File: src/rtl/pipe_decode_pkg.sv
// Shared types and default sizing for the decode stage and its register file.
package pipe_decode_pkg;

  localparam int DEF_DATA_W    = 16;
  localparam int DEF_NREGS     = 8;
  localparam int DEF_SIG_W     = 41;
  localparam int DEF_INSEL_BIT = 18;

  typedef enum logic {
    IDLE     = 1'b0,
    WAIT_IMM = 1'b1
  } state_t;

endpackage

File: src/rtl/pipe_decode_if.sv
// Fetch-side inputs, write-back port and ID/EX outputs of the decode stage.
interface pipe_decode_if
  import pipe_decode_pkg::*;
#(
  parameter int DATA_W = DEF_DATA_W,
  parameter int ADDR_W = $clog2(DEF_NREGS),
  parameter int SIG_W  = DEF_SIG_W
);

  logic              in_valid;
  logic              imm_flag;
  logic [SIG_W-1:0]  signals_in;
  logic [ADDR_W-1:0] rsrc1;
  logic [ADDR_W-1:0] rsrc2;
  logic [ADDR_W-1:0] rdst;
  logic [DATA_W-1:0] instr_word;
  logic [DATA_W-1:0] in_port;
  logic              wb_en;
  logic [ADDR_W-1:0] wb_addr;
  logic [DATA_W-1:0] wb_data;
  logic              stall;
  logic              flush;

  logic              out_valid;
  logic [SIG_W-1:0]  signals_out;
  logic [DATA_W-1:0] read_data1;
  logic [DATA_W-1:0] read_data2;
  logic [DATA_W-1:0] imm_out;
  logic [ADDR_W-1:0] rdst_out;
  logic              busy;

  modport master (
    output in_valid, imm_flag, signals_in, rsrc1, rsrc2, rdst, instr_word,
           in_port, wb_en, wb_addr, wb_data, stall, flush,
    input  out_valid, signals_out, read_data1, read_data2, imm_out,
           rdst_out, busy
  );

  modport slave (
    input  in_valid, imm_flag, signals_in, rsrc1, rsrc2, rdst, instr_word,
           in_port, wb_en, wb_addr, wb_data, stall, flush,
    output out_valid, signals_out, read_data1, read_data2, imm_out,
           rdst_out, busy
  );

endinterface

File: src/rtl/pipe_regfile.sv
// General-purpose register file: one write port, two write-through read ports.
module pipe_regfile #(
  parameter int DATA_W = 16,
  parameter int NREGS  = 8,
  parameter int ADDR_W = $clog2(NREGS)
) (
  input  logic              clk,
  input  logic              rst,
  input  logic              wb_en,
  input  logic [ADDR_W-1:0] wb_addr,
  input  logic [DATA_W-1:0] wb_data,
  input  logic [ADDR_W-1:0] raddr1,
  input  logic [ADDR_W-1:0] raddr2,
  output logic [DATA_W-1:0] rdata1,
  output logic [DATA_W-1:0] rdata2
);

  logic [DATA_W-1:0] regs [NREGS];

  always_ff @(posedge clk or negedge rst) begin
    if (!rst) begin
      regs <= '{default: '0};
    end else if (wb_en) begin
      regs[wb_addr] <= wb_data;
    end
  end

  // A write landing this cycle is visible to readers in the same cycle.
  assign rdata1 = (wb_en && (wb_addr == raddr1)) ? wb_data : regs[raddr1];
  assign rdata2 = (wb_en && (wb_addr == raddr2)) ? wb_data : regs[raddr2];

endmodule

File: src/rtl/pipe_decode.sv
// Instruction decode stage: operand fetch, immediate-word pairing and the ID/EX register.
module pipe_decode
  import pipe_decode_pkg::*;
#(
  parameter int DATA_W    = DEF_DATA_W,
  parameter int NREGS     = DEF_NREGS,
  parameter int ADDR_W    = $clog2(NREGS),
  parameter int SIG_W     = DEF_SIG_W,
  parameter int INSEL_BIT = DEF_INSEL_BIT
) (
  input logic          clk,
  input logic          rst,
  pipe_decode_if.slave bus
);

  state_t state, next_state;

  logic [DATA_W-1:0] rf_rd1, rf_rd2, op1, hop1, hop2;
  logic              snoop1, snoop2;

  logic              valid_q, n_valid;
  logic [SIG_W-1:0]  sig_q, n_sig;
  logic [DATA_W-1:0] rd1_q, rd2_q, imm_q, n_rd1, n_rd2, n_imm;
  logic [ADDR_W-1:0] rdst_q, n_rdst;

  logic [SIG_W-1:0]  hsig_q, n_hsig;
  logic [ADDR_W-1:0] hsrc1_q, hsrc2_q, hrdst_q, n_hsrc1, n_hsrc2, n_hrdst;
  logic [DATA_W-1:0] hop1_q, hop2_q, n_hop1, n_hop2;

  pipe_regfile #(
    .DATA_W(DATA_W),
    .NREGS (NREGS),
    .ADDR_W(ADDR_W)
  ) u_regfile (
    .clk    (clk),
    .rst    (rst),
    .wb_en  (bus.wb_en),
    .wb_addr(bus.wb_addr),
    .wb_data(bus.wb_data),
    .raddr1 (bus.rsrc1),
    .raddr2 (bus.rsrc2),
    .rdata1 (rf_rd1),
    .rdata2 (rf_rd2)
  );

  // Held operands track write-backs to their source registers while the
  // immediate word is outstanding, so the paired instruction never sees stale data.
  always_comb begin
    op1    = bus.signals_in[INSEL_BIT] ? bus.in_port : rf_rd1;
    snoop1 = (state == WAIT_IMM) && bus.wb_en && !hsig_q[INSEL_BIT] &&
             (bus.wb_addr == hsrc1_q);
    snoop2 = (state == WAIT_IMM) && bus.wb_en && (bus.wb_addr == hsrc2_q);
    hop1   = snoop1 ? bus.wb_data : hop1_q;
    hop2   = snoop2 ? bus.wb_data : hop2_q;
  end

  always_comb begin
    next_state = state;
    n_valid    = 1'b0;
    n_sig      = '0;
    n_rd1      = '0;
    n_rd2      = '0;
    n_imm      = '0;
    n_rdst     = '0;
    n_hsig     = hsig_q;
    n_hsrc1    = hsrc1_q;
    n_hsrc2    = hsrc2_q;
    n_hrdst    = hrdst_q;
    n_hop1     = hop1;
    n_hop2     = hop2;

    if (bus.flush) begin
      next_state = IDLE;
      n_hsig     = '0;
      n_hsrc1    = '0;
      n_hsrc2    = '0;
      n_hrdst    = '0;
      n_hop1     = '0;
      n_hop2     = '0;
    end else if (bus.stall) begin
      n_valid = valid_q;
      n_sig   = sig_q;
      n_rd1   = rd1_q;
      n_rd2   = rd2_q;
      n_imm   = imm_q;
      n_rdst  = rdst_q;
    end else if (bus.in_valid) begin
      case (state)
        IDLE: begin
          if (bus.imm_flag) begin
            n_hsig     = bus.signals_in;
            n_hsrc1    = bus.rsrc1;
            n_hsrc2    = bus.rsrc2;
            n_hrdst    = bus.rdst;
            n_hop1     = op1;
            n_hop2     = rf_rd2;
            next_state = WAIT_IMM;
          end else begin
            n_valid = 1'b1;
            n_sig   = bus.signals_in;
            n_rd1   = op1;
            n_rd2   = rf_rd2;
            n_rdst  = bus.rdst;
          end
        end
        WAIT_IMM: begin
          n_valid    = 1'b1;
          n_sig      = hsig_q;
          n_rd1      = hop1;
          n_rd2      = hop2;
          n_imm      = bus.instr_word;
          n_rdst     = hrdst_q;
          next_state = IDLE;
        end
      endcase
    end
  end

  always_ff @(posedge clk or negedge rst) begin
    if (!rst) begin
      state   <= IDLE;
      valid_q <= 1'b0;
      sig_q   <= '0;
      rd1_q   <= '0;
      rd2_q   <= '0;
      imm_q   <= '0;
      rdst_q  <= '0;
      hsig_q  <= '0;
      hsrc1_q <= '0;
      hsrc2_q <= '0;
      hrdst_q <= '0;
      hop1_q  <= '0;
      hop2_q  <= '0;
    end else begin
      state   <= next_state;
      valid_q <= n_valid;
      sig_q   <= n_sig;
      rd1_q   <= n_rd1;
      rd2_q   <= n_rd2;
      imm_q   <= n_imm;
      rdst_q  <= n_rdst;
      hsig_q  <= n_hsig;
      hsrc1_q <= n_hsrc1;
      hsrc2_q <= n_hsrc2;
      hrdst_q <= n_hrdst;
      hop1_q  <= n_hop1;
      hop2_q  <= n_hop2;
    end
  end

  assign bus.out_valid   = valid_q;
  assign bus.signals_out = sig_q;
  assign bus.read_data1  = rd1_q;
  assign bus.read_data2  = rd2_q;
  assign bus.imm_out     = imm_q;
  assign bus.rdst_out    = rdst_q;
  assign bus.busy        = (state == WAIT_IMM);

endmodule

File: src/flat_wrapper.sv
// flat-port wrapper written by rule: the top's interface ports become plain ports
module pipe_decode_flat import pipe_decode_pkg::*;
#(
  parameter int DATA_W    = DEF_DATA_W,
  parameter int NREGS     = DEF_NREGS,
  parameter int ADDR_W    = $clog2(NREGS),
  parameter int SIG_W     = DEF_SIG_W,
  parameter int INSEL_BIT = DEF_INSEL_BIT
)
  (clk, rst, bus_in_valid, bus_imm_flag, bus_signals_in, bus_rsrc1, bus_rsrc2, bus_rdst, bus_instr_word, bus_in_port, bus_wb_en, bus_wb_addr, bus_wb_data, bus_stall, bus_flush, bus_out_valid, bus_signals_out, bus_read_data1, bus_read_data2, bus_imm_out, bus_rdst_out, bus_busy);
  pipe_decode_if #(.DATA_W(DATA_W), .ADDR_W(ADDR_W), .SIG_W(SIG_W)) bus_i ();
  input logic clk;
  input logic rst;
  input wire logic [$bits(bus_i.in_valid)-1:0] bus_in_valid;
  input wire logic [$bits(bus_i.imm_flag)-1:0] bus_imm_flag;
  input wire logic [$bits(bus_i.signals_in)-1:0] bus_signals_in;
  input wire logic [$bits(bus_i.rsrc1)-1:0] bus_rsrc1;
  input wire logic [$bits(bus_i.rsrc2)-1:0] bus_rsrc2;
  input wire logic [$bits(bus_i.rdst)-1:0] bus_rdst;
  input wire logic [$bits(bus_i.instr_word)-1:0] bus_instr_word;
  input wire logic [$bits(bus_i.in_port)-1:0] bus_in_port;
  input wire logic [$bits(bus_i.wb_en)-1:0] bus_wb_en;
  input wire logic [$bits(bus_i.wb_addr)-1:0] bus_wb_addr;
  input wire logic [$bits(bus_i.wb_data)-1:0] bus_wb_data;
  input wire logic [$bits(bus_i.stall)-1:0] bus_stall;
  input wire logic [$bits(bus_i.flush)-1:0] bus_flush;
  output wire logic [$bits(bus_i.out_valid)-1:0] bus_out_valid;
  output wire logic [$bits(bus_i.signals_out)-1:0] bus_signals_out;
  output wire logic [$bits(bus_i.read_data1)-1:0] bus_read_data1;
  output wire logic [$bits(bus_i.read_data2)-1:0] bus_read_data2;
  output wire logic [$bits(bus_i.imm_out)-1:0] bus_imm_out;
  output wire logic [$bits(bus_i.rdst_out)-1:0] bus_rdst_out;
  output wire logic [$bits(bus_i.busy)-1:0] bus_busy;
  assign bus_i.in_valid = bus_in_valid;
  assign bus_i.imm_flag = bus_imm_flag;
  assign bus_i.signals_in = bus_signals_in;
  assign bus_i.rsrc1 = bus_rsrc1;
  assign bus_i.rsrc2 = bus_rsrc2;
  assign bus_i.rdst = bus_rdst;
  assign bus_i.instr_word = bus_instr_word;
  assign bus_i.in_port = bus_in_port;
  assign bus_i.wb_en = bus_wb_en;
  assign bus_i.wb_addr = bus_wb_addr;
  assign bus_i.wb_data = bus_wb_data;
  assign bus_i.stall = bus_stall;
  assign bus_i.flush = bus_flush;
  assign bus_out_valid = bus_i.out_valid;
  assign bus_signals_out = bus_i.signals_out;
  assign bus_read_data1 = bus_i.read_data1;
  assign bus_read_data2 = bus_i.read_data2;
  assign bus_imm_out = bus_i.imm_out;
  assign bus_rdst_out = bus_i.rdst_out;
  assign bus_busy = bus_i.busy;
  pipe_decode #(.DATA_W(DATA_W), .NREGS(NREGS), .ADDR_W(ADDR_W), .SIG_W(SIG_W), .INSEL_BIT(INSEL_BIT)) u_core (.clk(clk), .rst(rst), .bus(bus_i));
endmodule
File: config.mk
export PLATFORM = ihp-sg13g2
export DESIGN_NAME = pipe_decode_flat
export DESIGN_NICKNAME = d
export VERILOG_FILES = /design/src/rtl/pipe_decode_pkg.sv /design/src/rtl/pipe_decode_if.sv /design/src/rtl/pipe_regfile.sv /design/src/rtl/pipe_decode.sv /design/src/flat_wrapper.sv
export SDC_FILE = /design/constraint.sdc
export NUM_CORES = 1
export LEC_CHECK = 0
export CORE_ASPECT_RATIO = 2
export CORE_MARGIN = 24
export CORE_UTILIZATION = 55
export CTS_CLUSTER_SIZE = 7
export DETAILED_ROUTE_END_ITERATION = 6
export DONT_BUFFER_PORTS = 1
export GPL_ROUTABILITY_DRIVEN = 0
export PLACE_DENSITY_LB_ADDON = 0.12
export SYNTH_ARGS = -nofsm -noshare
export SYNTH_HDL_FRONTEND = slang
export SYNTH_SLANG_ARGS = --single-unit
File: constraint.sdc
create_clock -name clk -period 1.9 [get_ports clk]
set_clock_uncertainty 0.2 [all_clocks]
set_input_delay 0.095 -clock clk [delete_from_list [all_inputs] [get_ports clk]]
set_output_delay 0.095 -clock clk [all_outputs]
set_load 0.05 [all_outputs]
# --- Word level (Yosys, flattened, before mapping) ---
# Index checks and enable logic that the tools add are counted.
op_classes:
  bitwise_logic: 4
  order_cmp: 4
  n_eq_ne: 6
  n_reduce_logical: 12
  muxes: 78
ops:
  columns: ["op", "n"]
  rows:
  - ["$mux W16", 32]
  - ["$mux W41", 9]
  - ["$bwmux W128", 1]
  - ["$bmux W16 S3", 2]
  - ["$pmux W41 S2", 1]
  - ["$pmux W16 S2", 2]
  - ["$mux W3", 19]
  - ["$demux W16 S3", 1]
  - ["$eq A3 B3 Y1", 4]
  - ["$ge A4 B4 Y1 const B", 3]
  - ["$not A3 Y4", 3]
  - ["$mux W1", 8]
  - ["$logic_and A1 B1 Y1", 7]
  - ["$pmux W3 S2", 1]
  - ["$lt A4 B1 Y1 const B", 1]
  - ["$pmux W1 S2", 2]
  - ["$reduce_and A4 Y1", 1]
  - ["$reduce_bool A2 Y1", 2]
  - ["$ne A2 B1 Y1 const B", 1]
  - ["$ne A2 B2 Y1 const B", 1]
  - ["$reduce_and A2 Y1", 1]
  - ["$logic_not A1 Y1", 1]
  - ["$not A1 Y1", 1]
word_totals:
  regBits: 304
  word_cells: 125
  input_bits: 108
  out_inout_bits: 94

# --- Longest topological paths before layout ---
# Gate-level depths: netlist of the first run.
logic_depth:
  depth_word: 11
  ltp_mapped: 9
  ltp_nobuf: 5

# --- Modules after synthesis ---
# A second synthesis of the first run with hierarchy kept.
hier_totals:
  cells_unflattened: 1356
  area_unflattened_um2: 28630.7
by_module_without_submodules:
  columns: ["mod", "cells_each", "n_inst", "area_per_inst_um2", "seq_area_each_um2"]
  rows:
  - ["pipe_decode", 893, 1, 15396.4, 8622.0]
  - ["pipe_regfile", 463, 1, 13234.2, 6270.6]

# --- Worst setup path before layout of the first run ---
# No wires, ideal clock.
synth_path:
  path_type: "register to register"
  startpoint: "register u_core.state, in the netlist u_core.bus.busy"
  endpoint: "register u_core.hop1_q[11]"
  n_path_buf: 3
  arrival_time_ps: 1254
  stages_incl_launch_ff: 9
  t_required_ps: 1574
  synth_period_minus_slack_ps: 1580
  slack_ps: 320
  setup_time_ps: 126
  path_cell_list: "dfrbpq_1 -> buf_4 -> nand3b_1 -> nor4_1 -> buf_2 -> buf_4 -> mux2_1 -> a22oi_1 -> o21ai_1"
synth_between:
  elab_chain_len: 9
synth_rtl:
  columns: ["element", "line", "rtl"]
  rows:
  - ["start, declared", "pipe_decode.sv:16", "state_t state, next_state;"]
  - ["start signal, assigned", "pipe_decode.sv:135", "state <= next_state;"]
  - ["$logic_and A1 B1 Y1 (3 in series)", "pipe_decode.sv:50", "snoop1 = (state == WAIT_IMM) && bus.wb_en && !hsig_q[INSEL_BIT] &&"]
  - ["$mux W16", "pipe_decode.sv:53", "hop1 = snoop1 ? bus.wb_data : hop1_q;"]
  - ["$mux W16", "pipe_decode.sv:90", "if (bus.imm_flag) begin"]
  - ["$mux W16", "pipe_decode.sv:88", "case (state)"]
  - ["$mux W16", "pipe_decode.sv:87", "end else if (bus.in_valid) begin"]
  - ["$mux W16 *", "pipe_decode.sv:80", "end else if (bus.stall) begin"]
  - ["$mux W16 *", "pipe_decode.sv:72", "if (bus.flush) begin"]
  - ["net u_core.n_hop1[11]", "pipe_decode.sv:28", "logic [DATA_W-1:0] hop1_q, hop2_q, n_hop1, n_hop2;"]
  - ["end signal, assigned", "pipe_decode.sv:146", "hop1_q <= n_hop1;"]
  - ["end, declared", "pipe_decode.sv:28", null]
# Mark *: on every way through the listed nets, which the timed path passes. The rest lies on a longest branch.
# A chain may end at the register's enable or synchronous reset.

# --- Final worst setup path of the first run ---
layout_path:
  startpoint: "input port bus_wb_addr[2]"
  endpoint: "register u_core.hop1_q[2]"
layout_between:
  elab_chain_len: 9
  word_cells_on_any_way: 12
  cone_classes: "eq/ne: 2; mux: 8; reduce/logical: 2"
layout_rtl:
  columns: ["element", "line", "rtl"]
  rows:
  - ["start, declared", "flat_wrapper.sv:23", "input wire logic [$bits(bus_i.wb_addr)-1:0] bus_wb_addr;"]
  - ["$eq A3 B3 Y1", "pipe_regfile.sv:29", "assign rdata1 = (wb_en && (wb_addr == raddr1)) ? wb_data : regs[raddr1];"]
  - ["$logic_and A1 B1 Y1", "pipe_regfile.sv:29", null]
  - ["$mux W16", "pipe_regfile.sv:29", null]
  - ["$mux W16", "pipe_decode.sv:49", "op1 = bus.signals_in[INSEL_BIT] ? bus.in_port : rf_rd1;"]
  - ["$mux W16", "pipe_decode.sv:90", null]
  - ["$mux W16", "pipe_decode.sv:88", null]
  - ["$mux W16", "pipe_decode.sv:87", null]
  - ["$mux W16 *", "pipe_decode.sv:80", null]
  - ["$mux W16 *", "pipe_decode.sv:72", null]
  - ["net u_core.n_hop1[2]", "pipe_decode.sv:28", null]
# Marked as above.

==> results of run 1 <==
-- logic make-up after synthesis --
family | after synthesis | synth area share
mux | 259 | 0.210
xor+xnor | 12 | 0.00645
compound gates | 313 | 0.121
flops | 304 | 0.552
buf+inv | 204 | 0.0581
simple gates | 163 | 0.0532
-- registers in the layout, indices dropped and copies added (netlist names) --
register                cells
u_core.hrdst_q              3
u_core.bus.busy             1
u_core.hop1_q              16
u_core.bus.read_data2      16
u_core.hop2_q              16
u_core.bus.imm_out         16
u_core.bus.read_data1      16
u_core.bus.out_valid        1
u_core.bus.rdst_out         3
u_core.hsig_q              41
u_core.hsrc2_q              3
u_core.bus.signals_out     41
u_core.hsrc1_q              3
u_core.u_regfile.regs     128
-- worst max path at each step --
stage / from / endpoint / slack [ps] / depth (start not counted)
after floorplan: u_core.bus.busy / u_core.hop1_q[11] / 320 / 8
after global placement: u_core.bus.busy / u_core.bus.imm_out[4] / 270 / 6
after detailed placement: u_core.bus.busy / u_core.hop1_q[10] / 240 / 8
after CTS: bus_wb_addr[1] / u_core.bus.read_data1[4] / 40 / 8
after global routing: bus_wb_addr[2] / u_core.hop1_q[0] / 7 / 7
final: bus_wb_addr[2] / u_core.hop1_q[2] / 0.6 / 7
-- metrics by stage --
step | hold slack (ps) | util
after floorplan | -49.1 | -
after global placement | -44.3 | 0.554
after detailed placement | -40.6 | 0.554
after CTS | 2.40 | 0.654
after global routing | 3.91 | 0.662
final | -186 | 0.662
-- critical path, cell delays in order --
cell and delay, ps:
dlygate4sd3_1 450, xor2_1 150, nor4_2 270, buf_1 260
a22oi_1 110, dlygate4sd3_1 410, o21ai_1 90
-- final cells by class --
class	instances	area (um^2)	share of cell area
Inverter	71	386	0.0120
Clock inverter	1	10.9	0.000339
Multi-Input combinational cell	747	10600	0.329
Sequential cell	304	14900	0.464
Timing Repair Buffer	321	3660	0.114
Clock buffer	57	2590	0.0805
-- report_power, final --
group	internal, mW	switching, mW	total, mW
logic	0.951	0.576	1.53
registers	9.56	0.427	9.98
clock network	4.36	2.02	6.38
total	14.9	3.02	17.9
-- cell usage after synthesis (9+ instances only) --
master | instances | area share
dfrbpq_1 | 304 | 0.55
mux2_1 | 211 | 0.14
a22oi_1 | 191 | 0.077
o21ai_1 | 105 | 0.035
buf_1 | 91 | 0.024
nand2_1 | 80 | 0.022
inv_1 | 71 | 0.014
mux4_1 | 48 | 0.068
buf_2 | 28 | 0.0094
nand2b_1 | 19 | 0.0064
nand3_1 | 17 | 0.0057
a221oi_1 | 16 | 0.0086
and3_1 | 16 | 0.0075
xor2_1 | 9 | 0.0048
-- per-layer routing --
layer | part of all wire | wire length, um | track usage
Metal2 | 0.51 | 30400 | 0.254
Metal3 | 0.45 | 26700 | 0.160
Metal4 | 0.038 | 2260 | 0.00375
Metal5 | 0.00037 | 22 | 0
-- timing repair --
item                                    4_1_cts  5_1_grt
hold endpoints to repair                    345        4
hold buffers                                139        1
resized for setup                             0        7
endpoints found under the setup margin        0       21
==> metrics.md, run 1 <==
| Metric | Value |
|---|---|
| Critical path fanouts, max | `7` |
| Largest net degree at the start of global routing | `265` |
| Max-slew violation count | `0` |
| H-tree levels | `3` |
| Post-route ant nets | `0` |
| Crit end category | `flip-flop` |
| Die Y-Extent | `361 um` |
| Reg-to-reg startpoint | `u_core.bus.busy` |
| Die area | `0.0740 mm^2` |
| Routed WL | `59500 um` |
| GRT overflow | `0` |
| Crit share post-route | `1.00` |
| Final setup margin | `0.638 ps` |
| Crit Path Class | `in2reg` |
| Total Power | `17.9 mW` |
| Routed WL per cell | `39.6 um` |
| Vias in the first global route | `11200` |
| Leakage | `1300 nW` |
| First drt pass iteration count | `4` |
| Crit path required time | `1840 ps` |
| GRT Util Overall | `0.102` |
| Pre-CTS setup slack | `242 ps` |
| Reg2Reg Depth | `8` |
| Tapcells | `0` |
| Synth Register Bits | `304` |
| CTS buffer count | `53` |
| I/O Pins | `202` |
| Synth warnings | `1` |
| Max IR drop VDD | `5960 uV` |
| Avg Inst Size Synth | `21.5 um^2` |
| Worst reg2reg endpoint | `u_core.bus.read_data1[4]` |
| Status | `finished, violations left` |
| Synth unique cells | `30` |
| Final nets | `1606` |
| Initial Util | `0.557` |
| Power per cell area | `557 mW/mm^2` |
| Vias | `11200` |
| Placed Area | `0.0269 mm^2` |
| First-pass GRT wire length | `86600 um` |
| Ant diodes | `0` |
| Sequential-to-total area share from yosys stat | `0.552` |
| Post-synthesis net count | `1363` |
| Final setup violating endpoints | `0` |
| Syn Inst Count | `1255` |
| Vias per cell | `7.44` |
| Highest-count cells in the layout ignoring fill and taps | `dfrbpq_1 (304), mux2_1 (211), a22oi_1 (191), buf_1 (164), dlygate4sd3_1 (140)` |
| R2R Setup Slk | `60 ps` |
| Post-CTS repair timing setup buffer count | `0` |
| Placed cell count | `1259` |
| Critical path startpoint category | `input pin` |
| Core Area | `0.0485 mm^2` |
| Die X | `205 um` |
| Violated checks | `hold timing` |
| CTS sink count | `304` |
| Initial antenna violation count | `1` |
| Post-route DRC violation count | `0` |
| DP HPWL | `39400 um` |
| Worst skew pair latency | `270 ps` |
| Max Freq | `526 MHz` |
| Area Growth Syn to Fin | `18.9%` |
| Worst min path class | `in2async` |
| Fin Hold WS | `-186 ps` |
| Max-cap violations | `0` |
| Row Count | `82` |
| RSZ-0062 raised after global routing | `no` |
| Prevailing post-synth register cell | `dfrbpq_1` |
| Total negative slack | `0 ps` |
| Fraction of layout cells with a size suffix above 1 | `0.0546` |
| Worst rel slew slack | `0.825` |
| Commonest non-fill, non-tap cell in the layout | `dfrbpq_1` |
| Cell Area, Synth | `0.0270 mm^2` |
| Finished Layout Cells | `1501` |
| Max-fanout violation count | `0` |
| Root Buffer | `buf_16` |
| Clock Pin Slew Worst Setup and Hold Paths | `20 ps` |
| Max Root-Sink Buffers | `3` |
| IO Port Bufs | `0` |
| Filler cells | `2110` |
| Final instance area | `0.0321 mm^2` |
| Worst-Margin Slew | `439 ps` |
| Final hold vios | `124` |
| Critical Path AT | `1840 ps` |
| Final worst path period need | `1900 ps` |
| Initial DRC count | `664` |
| CTS tree | `built` |
(Power assumes the default switching activity.)
==> run 2, diff against run 1 <==
- CORE_MARGIN: 24 -> default
==> run 2 against run 1 <==
Via count shrank 1.1%. Critical path depth rose by 2. Largest cell class unchanged. Sequential power is essentially flat. Routed wire length decreased by 2.9%. Register-to-register slack improved by 220 ps. Critical endpoint is now u_core.hsig_q[20]. The flow finishes with violations (hold timing, fanout limit).
==> metrics.md, run 2 (synthesized netlist as in run 1, its figures left out) <==
| Metric | Value |
|---|---|
| Status | `finished, violations left` |
| Violated checks | `hold timing, fanout limit` |
| Max reg flops | `128 (unchanged)` |
| Area of the multi-input gates | `0.0105 mm^2 (-0.21%)` |
| Commonest non-fill, non-tap cell in the layout | `dfrbpq_1` |
| Total negative slack | `0 ps (unchanged)` |
| Filler cells | `2162 (+2.5%)` |
| Core Area | `0.0484 mm^2 (-0.31%)` |
| Tapcells | `0 (unchanged)` |
| Post-route ant nets | `0 (unchanged)` |
| Routed WL | `57800 um (-2.9%)` |
| Fraction of layout cells with a size suffix above 1 | `0.0535 (-0.00111)` |
| Reg2Reg Depth | `6 (-2)` |
| I/O Pins | `202 (unchanged)` |
| Critical Path AT | `1790 ps (-50 ps)` |
| Worst-Margin Slew | `626 ps (+186 ps)` |
| Post-route DRC violation count | `0 (unchanged)` |
| Critical path fanouts, max | `8 (+1)` |
| Max-slew violation count | `0 (unchanged)` |
| Largest net degree at the start of global routing | `305 (+15%)` |
| Worst rel slew slack | `0.750 (-0.0743)` |
| DP HPWL | `37900 um (-3.9%)` |
| Critical path startpoint category | `input pin` |
| Max IR drop VDD | `16900 uV (+180%)` |
| GRT Util Overall | `0.109 (+0.00735)` |
| Root Buffer | `buf_16` |
| Final hold vios | `47 (-62%)` |
| CTS buffer count | `53 (unchanged)` |
| H-tree levels | `3 (unchanged)` |
| Fin Hold WS | `-173 ps (+13.1 ps)` |
| Highest-count cells in the layout ignoring fill and taps | `dfrbpq_1 (304), mux2_1 (211), a22oi_1 (191), buf_1 (154), dlygate4sd3_1 (125)` |
| Die area | `0.0668 mm^2 (-9.7%)` |
| IO Port Bufs | `0 (unchanged)` |
| FF+latch area | `0.0149 mm^2 (unchanged)` |
| Max-fanout violation count | `1 (+1)` |
| Crit path required time | `1860 ps (+20 ps)` |
| Max Root-Sink Buffers | `3 (unchanged)` |
| Worst skew pair latency | `270 ps (about the same)` |
| RSZ-0062 raised after global routing | `no` |
| Die X | `192 um (-6.4%)` |
| Max Freq | `545 MHz (+3.5%)` |
| Routed WL per cell | `39.1 um (-1.2%)` |
| Crit Path Class | `in2reg` |
| Vias | `11000 (-1.1%)` |
| Worst min path class | `in2async` |
| First-pass GRT wire length | `84400 um (-2.6%)` |
| First drt pass iteration count | `4 (unchanged)` |
| Row Count | `82 (unchanged)` |
| Final setup violating endpoints | `0 (unchanged)` |
| Leakage | `1290 nW (-0.54%)` |
| Clock Pin Slew Worst Setup and Hold Paths | `20 ps (about the same)` |
| Area Growth Syn to Fin | `17.9%` |
| Max-cap violations | `0 (unchanged)` |
| Initial DRC count | `846 (+27%)` |
| Final nets | `1581 (-1.6%)` |
| Vias in the first global route | `11000 (-2.1%)` |
| Final worst path period need | `1840 ps (-63.9 ps)` |
| Post-CTS repair timing setup buffer count | `0 (unchanged)` |
| Crit share post-route | `0.966 (-0.0336)` |
| Total Power | `17.9 mW (about the same)` |
| Power per cell area | `562 mW/mm^2 (+0.84%)` |
| GRT overflow | `0 (unchanged)` |
| Ant diodes | `0 (unchanged)` |
| Biggest register | `u_core.u_regfile.regs` |
| Initial Util | `0.558 (+0.00171)` |
| CTS sink count | `304 (unchanged)` |
| CTS tree | `built` |
| Crit end category | `flip-flop` |
| Die Y-Extent | `348 um (-3.6%)` |
| Initial antenna violation count | `0 (-1)` |
| Vias per cell | `7.49 (+0.56%)` |
## run 2: worst max-delay path, cell delays in order
cell	delay [ps]
dlygate4sd3_1	390
nand2b_1	50
dlygate4sd3_1	390
nor2_1	50
nor2_1	130
buf_4	170
a22oi_1	80
dlygate4sd3_1	400
inv_1	30
## run 2: what timing repair did
action                                  CTS  global route
hold buffers                            124             2
endpoints found under the setup margin    0             5
endpoints found under the hold margin   361            36
resized for setup                         0             5
## run 2: area by class of cell
| cell class | count | share of cell area |
|---|---|---|
| Multi-Input combinational cell | 747 | 0.331 |
| Sequential cell | 304 | 0.468 |
| Inverter | 71 | 0.0121 |
| Timing Repair Buffer | 296 | 0.108 |
| Clock inverter | 1 | 0.000342 |
| Clock buffer | 57 | 0.0812 |
## run 2: per-stage QoR
stage	worst slack, ps	std cells	area [um^2]	util
4_1_cts	23.3	1433	31500	0.651
5_1_grt	11.3	1476	31800	0.659
3_3_place_gp	358	1251	26900	0.555
3_5_place_dp	318	1251	26900	0.555
6_report	64.6	1476	31800	0.659
2_1_floorplan	320	1255	27000	-
## run 2: layer usage
layer	wire [um]	global-route usage	up-vias
Metal2	30300	0.279	5341
Metal3	25000	0.165	322
Metal5	1	0	-
Metal4	2440	0.00417	2
Metal1	-	-	5383
## run 2: report_power, final
| group | internal (mW) | switching [mW] | total (mW) |
|---|---|---|---|
| registers | 9.56 | 0.418 | 9.98 |
| logic | 0.932 | 0.579 | 1.51 |
| clock network | 4.36 | 2.04 | 6.41 |
## run 2: worst paths after layout
kind	startpoint	to	slack, ps
hold reg to reg	u_core.hsig_q[9]	u_core.hsig_q[9]	110
min in group clk	bus_rsrc1[0]	u_core.bus.read_data1[7]	0
setup / recovery	bus_in_valid	u_core.hsig_q[20]	60
hold / removal	rst	u_core.u_regfile.regs[10]	-170
max in group asynchronous	rst	u_core.u_regfile.regs[42]	1160
setup reg to reg	u_core.bus.busy	u_core.hop1_q[11]	280
==> run 3, diff against run 2 <==
- CORE_ASPECT_RATIO: 2 -> 0.9
==> run 3 against run 2 <==
Largest cell class unchanged. Final cell count up 1.6%. Non-clock buffer count rose by 24. Final area grew 0.45%. The run ends with hold timing unresolved. Global-route usage grew 0.38 points. Sequential power about the same.
==> metrics.md, run 3 (synthesized netlist as in run 1, its figures left out) <==
| Metric | Value |
|---|---|
| CTS sink count | `304 (unchanged)` |
| Total negative slack | `0 ps (unchanged)` |
| Final setup violating endpoints | `0 (unchanged)` |
| Final nets | `1605 (+1.5%)` |
| CTS buffer count | `53 (unchanged)` |
| Core Area | `0.0485 mm^2 (+0.30%)` |
| Leakage | `1310 nW (+1.1%)` |
| Status | `finished, violations left` |
| Max Root-Sink Buffers | `3 (unchanged)` |
| Crit Path Class | `in2reg` |
| Max-fanout violation count | `0 (-1)` |
| GRT overflow | `0 (unchanged)` |
| DP HPWL | `37900 um (about the same)` |
| Int Power | `14.5 mW (-2.3%)` |
| Tapcells | `0 (unchanged)` |
| Initial DRC count | `804 (-5.0%)` |
| Commonest non-fill, non-tap cell in the layout | `dfrbpq_1` |
| Net switching power | `3.03 mW (-0.28%)` |
| Routed wl Metal4 | `2640 um (+8.3%)` |
| Initial antenna violation count | `0 (unchanged)` |
| Combinational fraction of design power | `0.090 (+0.006)` |
| Metal3 WL | `28200 um (+13%)` |
| Die area | `0.0658 mm^2 (-1.4%)` |
| GRT Util Overall | `0.113 (+0.00385)` |
| Post-route DRC violation count | `0 (unchanged)` |
| Final worst path period need | `1860 ps (+20.0 ps)` |
| CTS tree | `built` |
| Final hold vios | `240 (+410%)` |
| First drt pass iteration count | `5 (+1)` |
| Vias | `11300 (+2.6%)` |
| Row Count | `55 (-33%)` |
| Post-route ant nets | `0 (unchanged)` |
| I/O Pins | `202 (unchanged)` |
| Ant diodes | `0 (unchanged)` |
| Worst skew pair latency | `320 ps (+50 ps)` |
| Largest net degree at the start of global routing | `260 (-15%)` |
| Vias in the first global route | `11500 (+4.1%)` |
| H-tree levels | `3 (unchanged)` |
| Area Growth Syn to Fin | `18.5%` |
| Finished Layout Cells | `1500 (+1.6%)` |
| Die X | `269 um (+40%)` |
| IO Port Bufs | `0 (unchanged)` |
| Worst-Margin Slew | `413 ps (-213 ps)` |
| Crit path required time | `1890 ps (+30 ps)` |
| Max reg flops | `128 (unchanged)` |
| Highest-count cells in the layout ignoring fill and taps | `dfrbpq_1 (304), mux2_1 (211), a22oi_1 (191), buf_1 (151), dlygate4sd3_1 (147)` |
| Max IR drop VDD | `6750 uV (-60%)` |
| Total Power | `17.5 mW (-2.0%)` |
| Root Buffer | `buf_8` |
| Pre-CTS setup slack | `314 ps (-3.63 ps)` |
| Placed cell count | `1248 (-0.24%)` |
| RSZ-0062 raised after global routing | `no` |
| Vias per cell | `7.56 (+0.98%)` |
| R2R Setup Slk | `120 ps (-160 ps)` |
| Fin Hold WS | `-221 ps (-47.6 ps)` |
| Crit share post-route | `0.977 (+0.0105)` |
| Critical path startpoint category | `input pin` |
| Initial Util | `0.557 (-0.00167)` |
| Max Freq | `539 MHz (-1.1%)` |
| Critical Path AT | `1850 ps (+60 ps)` |
| Violated checks | `hold timing` |
| Critical path fanouts, max | `7 (-1)` |
| Fraction of layout cells with a size suffix above 1 | `0.0587 (+0.00514)` |
| Switching Share | `0.173 (+0.00294)` |
| Clock power frac | `0.341 (-0.017)` |
| Max-cap violations | `0 (unchanged)` |
| Max-slew violation count | `0 (unchanged)` |
| Sequential share of power | `0.569 (+0.011)` |
| Die Y-Extent | `245 um (-30%)` |
| Crit end category | `flip-flop` |
| Biggest register | `u_core.u_regfile.regs` |
| Worst rel slew slack | `0.835 (+0.0848)` |
| Routed WL | `60400 um (+4.6%)` |
| First-pass GRT wire length | `87300 um (+3.5%)` |
| Power per cell area | `548 mW/mm^2 (-2.4%)` |
| Final setup margin | `44.6 ps (-20.0 ps)` |
| Clock Pin Slew Worst Setup and Hold Paths | `30 ps (about the same)` |
| Metal2 wire length | `29500 um (-2.8%)` |
| Routed WL per cell | `40.3 um (+2.9%)` |
| Worst min path class | `in2async` |
run 3: cell count changes in the layout (fill, tap and decap cells not counted), moves of 2 or more:
cell	change
dlygate4sd3_1	+22
buf_16	-10
buf_2	+7
buf_8	+6
buf_1	-3
buf_4	+2
run 3: stage by stage:
| stage | hold WS, ps | utilization | cell area (um^2) |
|---|---|---|---|
| floorplan | -49.1 | - | 27000 |
| global placement | -43.9 | 0.553 | 26800 |
| detailed placement | -42.0 | 0.553 | 26800 |
| CTS | 1.44 | 0.652 | 31600 |
| global route | 10.5 | 0.660 | 32000 |
| finish | -221 | 0.660 | 32000 |
run 3: worst paths after layout:
path,startpoint,cells past startpoint,end
worst max-delay path,bus_in_valid,9,u_core.bus.read_data1[0]
worst min-delay path,rst,0,u_core.u_regfile.regs[25]
min in group clk,bus_rsrc1[0],4,u_core.hop1_q[4]
worst min register to register,u_core.hsig_q[38],2,u_core.hsig_q[38]
worst max register to register,u_core.bus.busy,7,u_core.bus.read_data1[14]
max in group asynchronous,rst,4,u_core.u_regfile.regs[41]
run 3: power by group through the flow:
stage	Clock (mW)	Combinational [mW]	Sequential, mW
2_1_floorplan	0	1.12	9.93
3_3_place_gp	0	1.23	10.0
3_5_place_dp	0	1.25	10.0
4_1_cts	5.99	1.53	9.98
5_1_grt	6.23	1.69	10.0
6_report	5.99	1.58	9.97
run 3: layout make-up:
class	instances	area, um^2
Clock inverter	1	10.9
Multi-Input combinational cell	747	10600
Inverter	71	386
Sequential cell	304	14900
Timing Repair Buffer	320	3740
Clock buffer	57	2390
Fill cell	2090	16500
run 3: worst max-delay path, stage by stage:
cell and delay (ps):
dlygate4sd3_1 380, nand2b_1 200, nor4_2 150, buf_1 160
buf_1 200, and3_1 170, dlygate4sd3_1 370, a221oi_1 40
nand2_1 70
run 3: what timing repair did:
action / 4_1_cts / 5_1_grt
hold endpoints to repair: 350 / 0
setup buffers: 0 / 1
setup endpoints to repair: 0 / 24
hold buffers: 147 / 0
gates resized for setup: 0 / 8
run 3: per-layer routing:
metal | track usage | part of all wire | vias to the layer above
Metal5 | 0 | 0.00079 | -
Metal4 | 0.00311 | 0.044 | 11
Metal3 | 0.189 | 0.47 | 373
Metal2 | 0.268 | 0.49 | 5534
Metal1 | - | - | 5420
